`src/rtl/rom_arbiter.sv`:
```
// rom_arbiter: shares the instruction ROM read port between the fetch stage
// (port A, single words) and the loader/debug burst reader (port B).
// Round-robin arbitration per cycle, one ROM read per cycle, the response is
// registered and returned one cycle later on the winning port. Misaligned
// and out-of-range addresses return 0 with the error flag set.
module rom_arbiter #(
    parameter int profundidad = 1024,
    parameter int MAXLEN      = 16
) (
    input  logic                           clk,
    input  logic                           reset,
    // fetch port
    input  logic                           a_req,
    input  logic [31:0]                    a_addr,
    output logic                           a_gnt,
    output logic                           a_rvalid,
    output logic [31:0]                    a_rdata,
    output logic                           a_err,
    // burst port
    input  logic                           b_start,
    input  logic [31:0]                    b_base,
    input  logic [$clog2(MAXLEN):0]        b_len,
    output logic                           b_busy,
    output logic                           b_rvalid,
    output logic [31:0]                    b_rdata,
    output logic                           b_err,
    output logic                           b_done,
    // ROM
    output logic [$clog2(profundidad)-1:0] rom_addr,
    input  logic [31:0]                    rom_data
);

    localparam int AW = $clog2(profundidad);
    localparam int LW = $clog2(MAXLEN) + 1;

    typedef enum logic [1:0] {
        B_IDLE,
        B_BUSY,
        B_DRAIN
    } bstate_t;

    // Misaligned, or the full word index (not just the ROM-sized slice) is
    // past the end of the ROM; wrapped burst addresses are caught here too.
    function automatic logic addr_bad(input logic [31:0] addr);
        logic [31:0] idx;
        idx = {2'b00, addr[31:2]};
        return (addr[1:0] != 2'b00) || (idx >= 32'(profundidad));
    endfunction

    function automatic logic [AW-1:0] word_idx(input logic [31:0] addr);
        return addr[AW+1:2];
    endfunction

    // A zero length still moves one word; anything above MAXLEN is clamped.
    function automatic logic [LW-1:0] clamp_len(input logic [LW-1:0] len);
        if (len == '0) begin
            return LW'(1);
        end
        if (len > LW'(MAXLEN)) begin
            return LW'(MAXLEN);
        end
        return len;
    endfunction

    bstate_t        state;
    logic [31:0]    cur;
    logic [LW-1:0]  remaining;
    logic           rr;

    logic           a_want_p0;
    logic           b_want_p0;
    logic           a_win_p0;
    logic           b_win_p0;
    logic [31:0]    sel_addr_p0;
    logic           sel_err_p0;
    logic [31:0]    sel_data_p0;

    // Issue stage: pick the winner, drive the ROM address, qualify the read word.
    // No grant is given while reset is high, since its response would be dropped.
    always_comb begin
        a_want_p0 = a_req && !reset;
        b_want_p0 = (state == B_BUSY) && !reset;
        a_win_p0  = 1'b0;
        b_win_p0  = 1'b0;
        if (a_want_p0 && b_want_p0) begin
            a_win_p0 = !rr;
            b_win_p0 = rr;
        end else begin
            a_win_p0 = a_want_p0;
            b_win_p0 = b_want_p0;
        end
        sel_addr_p0 = b_win_p0 ? cur : a_addr;
        sel_err_p0  = addr_bad(sel_addr_p0);
        sel_data_p0 = sel_err_p0 ? 32'h0 : rom_data;
        rom_addr    = (a_win_p0 || b_win_p0) ? word_idx(sel_addr_p0) : '0;
    end

    assign a_gnt = a_win_p0;

    // Response control: valid and error for the winning port, cleared on reset.
    always_ff @(posedge clk) begin
        if (reset) begin
            a_rvalid <= 1'b0;
            a_err    <= 1'b0;
            b_rvalid <= 1'b0;
            b_err    <= 1'b0;
        end else begin
            a_rvalid <= a_win_p0;
            a_err    <= a_win_p0 && sel_err_p0;
            b_rvalid <= b_win_p0;
            b_err    <= b_win_p0 && sel_err_p0;
        end
    end

    // Response data: zero for a port that did not win, so it is also zero after reset.
    always_ff @(posedge clk) begin
        a_rdata <= a_win_p0 ? sel_data_p0 : 32'h0;
        b_rdata <= b_win_p0 ? sel_data_p0 : 32'h0;
    end

    // Burst FSM and round-robin pointer; the loser of a contested slot gets priority next.
    always_ff @(posedge clk) begin
        if (reset) begin
            state     <= B_IDLE;
            b_busy    <= 1'b0;
            b_done    <= 1'b0;
            cur       <= 32'h0;
            remaining <= '0;
            rr        <= 1'b0;
        end else begin
            b_done <= 1'b0;
            if (a_want_p0 && b_want_p0) begin
                rr <= a_win_p0;
            end
            case (state)
                B_IDLE: begin
                    if (b_start) begin
                        cur       <= b_base;
                        remaining <= clamp_len(b_len);
                        state     <= B_BUSY;
                        b_busy    <= 1'b1;
                    end
                end
                B_BUSY: begin
                    if (b_win_p0) begin
                        cur       <= cur + 32'd4;
                        remaining <= remaining - LW'(1);
                        if (remaining == LW'(1)) begin
                            state  <= B_DRAIN;
                            b_done <= 1'b1;
                        end
                    end
                end
                B_DRAIN: begin
                    state  <= B_IDLE;
                    b_busy <= 1'b0;
                end
                default: begin
                    state  <= B_IDLE;
                    b_busy <= 1'b0;
                end
            endcase
        end
    end

endmodule

```
`config.mk`:
```
export PLATFORM = ihp-sg13g2
export DESIGN_NAME = rom_arbiter
export DESIGN_NICKNAME = d
export VERILOG_FILES = /design/src/rtl/rom_arbiter.sv
export SDC_FILE = /design/constraint.sdc
export NUM_CORES = 1
export LEC_CHECK = 0
export ABC_AREA = 1
export BUFFER_PORTS_ARGS = -buffer_cell sg13g2_buf_4
export CORE_MARGIN = 25
export CORE_UTILIZATION = 45
export CTS_BUF_LIST = sg13g2_buf_8
export CTS_CLUSTER_SIZE = 5
export DETAILED_ROUTE_END_ITERATION = 7
export PLACE_DENSITY = 0.78
export SLEW_MARGIN = 20
export SYNTH_ARGS = -nofsm -noshare
export SYNTH_HDL_FRONTEND = slang
export SYNTH_SLANG_ARGS = --single-unit
```
`constraint.sdc`:
```
create_clock -name clk -period 5.22 [get_ports clk]
set_input_delay 0.522 -clock clk [delete_from_list [all_inputs] [get_ports clk]]
set_output_delay 0.522 -clock clk [all_outputs]
set_load 0.005 [all_outputs]
```
==> impl_metrics.env, run 1 <==
export IMPL_cts_max_path_buffers=2
export IMPL_instances_no_fill=877
export IMPL_cp_start_kind="register"
export IMPL_ys_ff_latch=110
export IMPL_synth_area_leaders="dfrbpq_1 (58%), nor3_1 (6.7%), a21oi_1 (5.3%)"
export IMPL_drive_gt1_share_pct=24.5
export IMPL_antennaDiodeCount=0
export IMPL_yosysTopAreaCell="dfrbpq_1"
export IMPL_ctsHtreeMaxLevel=4
export IMPL_clk_latency_ns=0.23
export IMPL_p_leak_nw=520
export IMPL_num_nets_final=982
export IMPL_grt_pass1_vias=4689
export IMPL_fin_hold_ws_ns=0.276
export IMPL_placed_cells=858
export IMPL_seq_power_share_pct=65.1
export IMPL_crit_buf_inv=0
export IMPL_finalCritPeriodShare_pct=54.9
export IMPL_syn_area_per_cell_sq_um=16.8
export IMPL_fp_dieH_um=194
export IMPL_cts_hold_buf=0
export IMPL_yosysUniqueCellTypes=30
export IMPL_wl_per_cell_um=26.6
export IMPL_cts_sinks=110
export IMPL_ys_seq_area_share_pct=58.1
export IMPL_grt_max_degree=17
export IMPL_slowest_stage="nand4_1"
export IMPL_metal4_usage_pct=0
export IMPL_synth_ff_type="dfrbpq_1"
export IMPL_hold_viol=0
export IMPL_pwr_share_clk_pct=23.7
export IMPL_max_stage_delay_ns=0.30
export IMPL_nFillCells=961
export IMPL_relSlewSlack_pct=78.4
export IMPL_core_sq_um=20000
export IMPL_overflow=0
export IMPL_synthMuxAreaShare_pct=0
export IMPL_netlist_area_sq_um=9270
export IMPL_critPathMaxFanout=6
export IMPL_drt_iter0_markers=280
export IMPL_ir_drop_mv=2.95
export IMPL_wirelength_um=23300
export IMPL_busiest_layer="Metal2"
export IMPL_antenna_found_initial=0
export IMPL_grtUsagemetal3_pct=12.3
export IMPL_drtAntennaViolNets=0
export IMPL_worst_pin_slew_ns=0.541
export IMPL_cts_root_buf="buf_8"
export IMPL_reg2reg_slack_ns=2.36
export IMPL_cts_repair_resize_count=0
export IMPL_drv_fanout=1
export IMPL_synth_xor_area_share_pct=2.50
export IMPL_combPwrFrac_pct=11.2
export IMPL_setup_viol=0
export IMPL_cellPowerDensity_nw_per_um2=140
export IMPL_metal2_usage_pct=21.6
export IMPL_synth_top_cell_area_share_pct=58.1
export IMPL_start_util_pct=46.3
export IMPL_fp_dieW_um=194
export IMPL_final_max_slew_viol_count=0
export IMPL_hold_class="reg2reg"
export IMPL_dr_total_vias=4617
export IMPL_violations="max-fanout violations"
export IMPL_cts_tree="built"
export IMPL_gp_congestion=0.583
export IMPL_cts_setup_buffers=0
export IMPL_grt_pass1_wl_um=34000
export IMPL_crit_path_cell_trace="nand2_2 -> nor3_2 -> nand4_1 -> nor3_2 -> nand4_1 -> nor3_2 -> nand4_1 -> nor3_2 -> nand4_1 -> nor2_2 -> nand2_2 -> xnor2_1 -> o21ai_1 -> a21oi_1"
export IMPL_p_sw_share_pct=18.0
export IMPL_numCtsBuffers=17
export IMPL_yosys_warnings=1
export IMPL_fmax_ghz=0.349
export IMPL_required_ns=5.33
export IMPL_rows=37
export IMPL_synthToLayoutAreaGrowth_pct=42.5
export IMPL_p_int_mw=1.52
export IMPL_dr_pass1_iters=5
export IMPL_io_buffers=185
export IMPL_dieArea_sq_um=37500
export IMPL_drv_cap=0
export IMPL_synth_compound_area_share_pct=14.4
export IMPL_nWellTaps=0
export IMPL_end_kind="register"
export IMPL_dpl_hpwl_um=19200
export IMPL_synth_comb_area_leader="simple AND/OR/NAND/NOR gates"
export IMPL_tns_ns=0
export IMPL_critPathKind="reg2reg"
export IMPL_grt_util_all_layers_pct=8.21
export IMPL_status="finished, violations left"
export IMPL_grt_setup_unrepaired="false"
export IMPL_synth_cells=553
export IMPL_crit_arrival_ns=2.97
export IMPL_layout_min_cycle_time_ns=2.86
export IMPL_clk_pin_slew_ns=0.04
export IMPL_ios=186
export IMPL_fin_skew_ns=0.00607
export IMPL_finalPower_mw=1.85
export IMPL_remaining_drc_errors=0
export IMPL_synth_simple_gate_area_share_pct=17.2
export IMPL_critPathTopFamily="simple AND/OR/NAND/NOR gates"
export IMPL_p_sw_uw=333
export IMPL_vias_per_cell=5.26
[flip-flops by register name (all words and copies together) (netlist names)]
name and flops:
rr 1, b_err 1, a_err 1, cur 32, state 2, b_rvalid 1
a_rvalid 1, b_busy 1, b_done 1, b_rdata 32, remaining 5, a_rdata 32
[logic make-up after synthesis]
group	after synthesis
XOR/XNOR	16
flip-flops	110
AND/OR/NAND/NOR	177
buffers and inverters	114
other	1
AO/OA/AOI/OAI	135
[Yosys cell counts (all sizes together) (2+ instances only)]
cell and number:
xor2 4, nand3b 2, nand4 6, inv 76, nor2b 2, a221oi 4
nor2 19, nor4 12, a21oi 56, xnor2 12, a21o 18, dfrbpq 110
nand2 43, a22oi 6, buf 38, o21ai 51, nand2b 8, nor3 73
nand3 11
[through the flow]
step           utilization (%)  setup WS [ns]  instance area [sq um]
2_1_floorplan                -           3.00                  10100
3_3_place_gp              64.0           2.70                  12800
3_5_place_dp              64.0           2.44                  12800
4_1_cts                   66.1           2.40                  13200
5_1_grt                   66.1           2.06                  13200
6_report                  66.1           2.36                  13200
[layer usage]
metal	wire length, um	up-vias
Metal5	0	-
Metal2	12700	2041
Metal3	10200	101
Metal1	-	2475
Metal4	463	0
[path summary, 6_finish.rpt]
check,start,to,depth (start not counted)
setup / recovery,cur[3],cur[28],14
hold / removal,state[1],b_busy,1
setup reg to reg,cur[3],cur[28],14
hold reg to reg,state[1],b_busy,1
[power by group through the flow]
stage	Combinational [mW]	Clock [mW]	Sequential (mW)
floorplan	0.117	0	1.21
global placement	0.199	0	1.22
detailed placement	0.203	0	1.22
CTS	0.205	0.449	1.21
global route	0.230	0.475	1.21
finish	0.207	0.440	1.21
[placed cells by master (no fill, tap or decap), types with 3 or more instances in the layout]
master and instances:
nor3_2 5, nor3_1 68, o21ai_1 51, nand3_1 11, nand2_1 40, dfrbpq_1 110, xnor2_1 12, nand2b_1 7
buf_1 49, nand4_1 6, nor2_1 18, a221oi_1 4, buf_4 185, a21oi_1 54, tiehi 110, xor2_1 4
inv_1 77, nor4_1 12, a21o_1 18, buf_8 17, nand2_2 3, a22oi_1 6
[layout make-up]
cell class / instances / area (sq um) / share of cell area, %
Clock buffer: 17 / 401 / 3.03
Clock inverter: 2 / 10.9 / 0.0824
Inverter: 76 / 415 / 3.14
Multi-Input combinational cell: 328 / 3160 / 23.9
Sequential cell: 110 / 5390 / 40.8
Tie cell: 110 / 798 / 6.04
Timing Repair Buffer: 234 / 3040 / 23.0
Note: power is estimated with default switching activity, not from simulation.
==> inputs of run 2 (changes only) <==
clock period = 2.8 ns   (was 5.22 ns; I/O delays follow)
==> run 2 against run 1 <==
Net effect:
- highest routed layer unchanged
- clock power up 83%
- fmax up 9.5%
- cell area up 0.38%
- global-route usage down 0.27 points
- non-clock buffer count up 6
- power up 86%
- die area unchanged
- first-iteration DRC count down 1.8%
- worst hold slack worse by 0.062 ns
- the flow still finishes with violations (max-fanout violations)
- worst setup slack worse by 2.2 ns
- core utilization up 0.25 points
==> impl_metrics.env, run 2 (synthesis gave the netlist of run 1 again) <==
export IMPL_cp_start_kind="register"
export IMPL_placed_cells=860
export IMPL_fmax_ghz=0.382
export IMPL_required_ns=2.91
export IMPL_antennaDiodeCount=0
export IMPL_start_util_pct=46.3
export IMPL_finalCritPeriodShare_pct=93.4
export IMPL_drv_cap=0
export IMPL_clk_pin_slew_ns=0.03
export IMPL_fin_skew_ns=0.00593
export IMPL_crit_arrival_ns=2.72
export IMPL_critPathKind="reg2reg"
export IMPL_instances_no_fill=883
export IMPL_drv_fanout=1
export IMPL_final_max_slew_viol_count=0
export IMPL_setup_viol=0
export IMPL_max_stage_delay_ns=0.26
export IMPL_fin_ws_ns=0.184
export IMPL_status="finished, violations left"
export IMPL_overflow=0
export IMPL_fp_dieW_um=194
export IMPL_relSlewSlack_pct=84.2
export IMPL_end_kind="register"
export IMPL_num_nets_final=988
export IMPL_cts_root_buf="buf_8"
export IMPL_drt_iter0_markers=275
export IMPL_crit_path_cell_trace="nand2_2 -> nor3_2 -> nand4_1 -> nor3_2 -> nand4_1 -> buf_2 -> nor3_2 -> nand4_1 -> nor3_2 -> nand4_1 -> buf_2 -> nor3_2 -> nand2_1 -> nand2_1 -> nand3_1 -> nand2_2 -> a21oi_2"
export IMPL_grt_pass1_vias=4668
export IMPL_violations="max-fanout violations"
export IMPL_vias_per_cell=5.29
export IMPL_layout_common_cells="buf_4 (185), dfrbpq_1 (110), tiehi (110), inv_1 (77), nor3_1 (68)"
export IMPL_cpMostUsedCell="nor3_2"
export IMPL_layout_min_cycle_time_ns=2.62
export IMPL_hold_class="in2reg"
export IMPL_worst_pin_slew_ns=0.397
export IMPL_dieArea_sq_um=37500
export IMPL_cts_tree="built"
export IMPL_clk_latency_ns=0.23
export IMPL_io_buffers=185
export IMPL_fp_dieH_um=194
export IMPL_hold_depth=3
export IMPL_layout_commonest_cell="buf_4"
export IMPL_dp_slack_ns=0.108
export IMPL_hold_viol=0
export IMPL_remaining_drc_errors=0
export IMPL_cts_sinks=110
export IMPL_drtAntennaViolNets=0
export IMPL_grt_max_degree=17
export IMPL_dpl_hpwl_um=18900
export IMPL_core_sq_um=20000
export IMPL_numCtsBuffers=17
export IMPL_grt_util_all_layers_pct=7.94
export IMPL_wirelength_um=22700
export IMPL_reg_top3="a_rdata: 32 flops, b_rdata: 32 flops, cur: 32 flops"
export IMPL_ctsHtreeMaxLevel=4
export IMPL_ios=186
export IMPL_dr_pass1_iters=4
export IMPL_final_util_pct=66.3
export IMPL_gp_congestion=0.577
export IMPL_tns_ns=0
export IMPL_synthToLayoutAreaGrowth_pct=43.1
export IMPL_p_leak_nw=515
export IMPL_cellPowerDensity_nw_per_um2=260
export IMPL_fin_hold_ws_ns=0.214
export IMPL_wl_per_cell_um=25.7
export IMPL_antenna_found_initial=0
export IMPL_cts_hold_buf=0
export IMPL_slowest_stage="nand4_1"
export IMPL_rows=37
export IMPL_drive_gt1_share_pct=24.8
export IMPL_grt_pass1_wl_um=33200
export IMPL_dr_total_vias=4674
export IMPL_cts_max_path_buffers=2
export IMPL_r2r_cells=17
export IMPL_ir_drop_mv=3.47
export IMPL_critPathMaxFanout=6
export IMPL_nWellTaps=0
-- run 2: power by group --
part	internal, mW	switching [mW]
sequential	2.21	0.0362
clock	0.445	0.361
combinational	0.176	0.211
total	2.83	0.609
-- run 2: worst paths after layout --
| path | startpoint | to | slack (ns) |
|---|---|---|---|
| min reg2reg | state[1] | b_busy | 0.27 |
| min | rom_data[9] | a_rdata[9] | 0.21 |
| max reg2reg | cur[3] | cur[31] | 0.18 |
| max | cur[3] | cur[31] | 0.18 |
-- run 2: worst max-delay path, delay by kind of cell, from the launching register on --
kind                   cells  cell delay (ns)
and+or+nand+nor           14             1.99
buffers and inverters      2             0.25
AOI/OAI and AO/OA          1             0.05
DFF                        1             0.21
-- run 2: what timing repair did --
item	4_1_cts	5_1_grt
gates resized for setup	0	0
setup endpoints to repair	0	6
setup buffers	0	4
-- run 2: routing by layer --
metal / wire length, um / part of all wire, % / GRT usage (%) / vias to the layer above
Metal1: - / - / - / 2496
Metal2: 12300 / 54 / 20.2 / 2086
Metal3: 9960 / 44 / 12.4 / 92
Metal4: 443 / 2.0 / 0 / 0
Metal5: 0 / 0 / 0 / -
-- run 2: cell type report --
class,count,area [sq um]
timing repair buffer,240,3090
fill,963,6740
inverter,76,415
multi-input combinational,328,3160
clock inverter,2,10.9
tie,110,798
sequential,110,5390
clock buffer,17,401
-- run 2: per-stage QoR --
| step | power, mW | cell area, sq um |
|---|---|---|
| after floorplan | 2.48 | 10100 |
| after global placement | 2.64 | 12800 |
| after detailed placement | 2.65 | 12800 |
| after CTS | 3.46 | 13200 |
| after global routing | 3.56 | 13300 |
| final | 3.44 | 13300 |
==> inputs of run 3 (changes only) <==
CORE_ASPECT_RATIO = 0.75   (was not set)
==> run 3 against run 2 <==
Net effect:
- the flow still finishes with violations (max-fanout violations)
- die area up 0.40%
- routed wire length grew 3.0%
- cell area decreased by 0.21%
- worst hold slack got worse by 0.016 ns
- fmax decreased by 0.85%
- power is 0.13% higher
- cell count down 0.45%
- worst setup slack got worse by 0.022 ns
- global-route usage increased by 0.31 points
- register-to-register slack got worse by 0.02 ns
- combinational power about the same
- critical path type unchanged
- highest routed layer unchanged
==> impl_metrics.env, run 3 (synthesis gave the netlist of run 1 again) <==
export IMPL_dieArea_sq_um=37600
export IMPL_cts_setup_buffers=0
export IMPL_dr_total_vias=4671
export IMPL_ir_drop_mv=3.66
export IMPL_fp_dieH_um=174
export IMPL_drv_cap=0
export IMPL_antenna_found_initial=0
export IMPL_final_util_pct=66.3
export IMPL_cts_root_buf="buf_8"
export IMPL_gp_congestion=0.574
export IMPL_rows=32
export IMPL_cellPowerDensity_nw_per_um2=260
export IMPL_fin_skew_ns=0.00775
export IMPL_grt_util_all_layers_pct=8.24
export IMPL_ctsHtreeMaxLevel=4
export IMPL_dp_slack_ns=0.0897
export IMPL_reg_top3="a_rdata: 32 flops, b_rdata: 32 flops, cur: 32 flops"
export IMPL_nWellTaps=0
export IMPL_antennaDiodeCount=0
export IMPL_dr_pass1_iters=4
export IMPL_cts_hold_buf=0
export IMPL_start_util_pct=46.4
export IMPL_fmax_ghz=0.379
export IMPL_fp_dieW_um=216
export IMPL_vias_per_cell=5.31
export IMPL_end_kind="register"
export IMPL_wl_per_cell_um=26.6
export IMPL_wirelength_um=23400
export IMPL_placed_cells=857
export IMPL_cts_tree="built"
export IMPL_finalCritPeriodShare_pct=94.2
export IMPL_crit_arrival_ns=2.74
export IMPL_setup_viol=0
export IMPL_critPathKind="reg2reg"
export IMPL_clk_pin_slew_ns=0.03
export IMPL_cts_sinks=110
export IMPL_combPwrFrac_pct=11.2
export IMPL_layout_common_cells="buf_4 (186), dfrbpq_1 (110), tiehi (110), inv_1 (77), nor3_1 (68)"
export IMPL_synthToLayoutAreaGrowth_pct=42.8
export IMPL_wirelength_metal2_um=12800
export IMPL_wl_metal3_um=10200
export IMPL_reg2reg_slack_ns=0.16
export IMPL_p_leak_nw=509
export IMPL_dpl_hpwl_um=19600
export IMPL_grt_pass1_vias=4800
export IMPL_layout_commonest_cell="buf_4"
export IMPL_critPathMaxFanout=6
export IMPL_p_sw_share_pct=17.8
export IMPL_drtAntennaViolNets=0
export IMPL_remaining_drc_errors=0
export IMPL_fin_hold_ws_ns=0.198
export IMPL_io_buffers=185
export IMPL_layout_min_cycle_time_ns=2.64
export IMPL_cts_repair_resize_count=0
export IMPL_core_sq_um=20000
export IMPL_clk_latency_ns=0.23
export IMPL_relSlewSlack_pct=80.7
export IMPL_cp_start_kind="register"
export IMPL_overflow=0
export IMPL_instances_no_fill=879
export IMPL_drv_fanout=1
export IMPL_dr_wl_metal4_um=401
export IMPL_ios=186
export IMPL_hold_class="in2reg"
export IMPL_num_nets_final=984
export IMPL_pwr_share_clk_pct=23.5
export IMPL_drt_iter0_markers=246
export IMPL_grt_max_degree=17
export IMPL_hold_viol=0
export IMPL_p_sw_uw=615
export IMPL_fin_ws_ns=0.161
export IMPL_status="finished, violations left"
export IMPL_worst_pin_slew_ns=0.485
export IMPL_final_max_slew_viol_count=0
export IMPL_cts_max_path_buffers=2
export IMPL_drive_gt1_share_pct=24.7
export IMPL_p_int_mw=2.83
export IMPL_seq_power_share_pct=65.3
export IMPL_required_ns=2.90
export IMPL_numCtsBuffers=17
export IMPL_grt_pass1_wl_um=34900
export IMPL_violations="max-fanout violations"
run 3: cell count changes in the layout (fill, tap and decap cells not counted):
cell   delta
buf_1     -2
buf_2     -3
buf_4     +1
run 3: cell type report:
cell class                      count  area, sq um
Sequential cell                   110         5390
Tie cell                          110          798
Timing Repair Buffer              236         3060
Clock inverter                      2         10.9
Inverter                           76          415
Multi-Input combinational cell    328         3160
Fill cell                         993         6740
Clock buffer                       17          401
run 3: through the flow:
step                      instance area (sq um)  TNS [ns]  power, mW
final                                     13200         0       3.45
after global routing                      13200   -0.0137       3.57
after CTS                                 13200         0       3.46
after detailed placement                  12800         0       2.65
after global placement                    12800         0       2.64
after floorplan                           10100         0       2.48
run 3: power by group through the flow:
stage | Combinational (mW) | Clock, mW | Sequential (mW)
global route | 0.429 | 0.883 | 2.26
floorplan | 0.218 | 0 | 2.26
CTS | 0.383 | 0.828 | 2.25
global placement | 0.369 | 0 | 2.27
detailed placement | 0.380 | 0 | 2.27
finish | 0.387 | 0.810 | 2.25
run 3: final timing paths:
path / start / end / cells after the start
max reg2reg: cur[3] / cur[28] / 16
min: reset / cur[10] / 2
min reg2reg: state[1] / b_busy / 1
max: cur[3] / cur[28] / 16
run 3: metal layers:
layer | vias up | track usage, % | part of all wire (%)
Metal3 | 92 | 12.8 | 44
Metal2 | 2094 | 20.8 | 55
Metal5 | - | 0 | 0
Metal4 | 0 | 0.185 | 1.7
Metal1 | 2485 | - | -
run 3: worst max-delay path: stages, from the launching register on:
cell	delay, ns
dfrbpq_1	0.21
nand2_2	0.09
nor3_2	0.10
nand4_1	0.28
nor3_2	0.23
nand4_1	0.15
buf_2	0.12
nor3_2	0.15
nand4_1	0.24
nor3_2	0.23
nand4_1	0.17
buf_4	0.12
nor2_2	0.08
nand2_2	0.06
xnor2_1	0.09
o21ai_1	0.10
a21oi_1	0.09
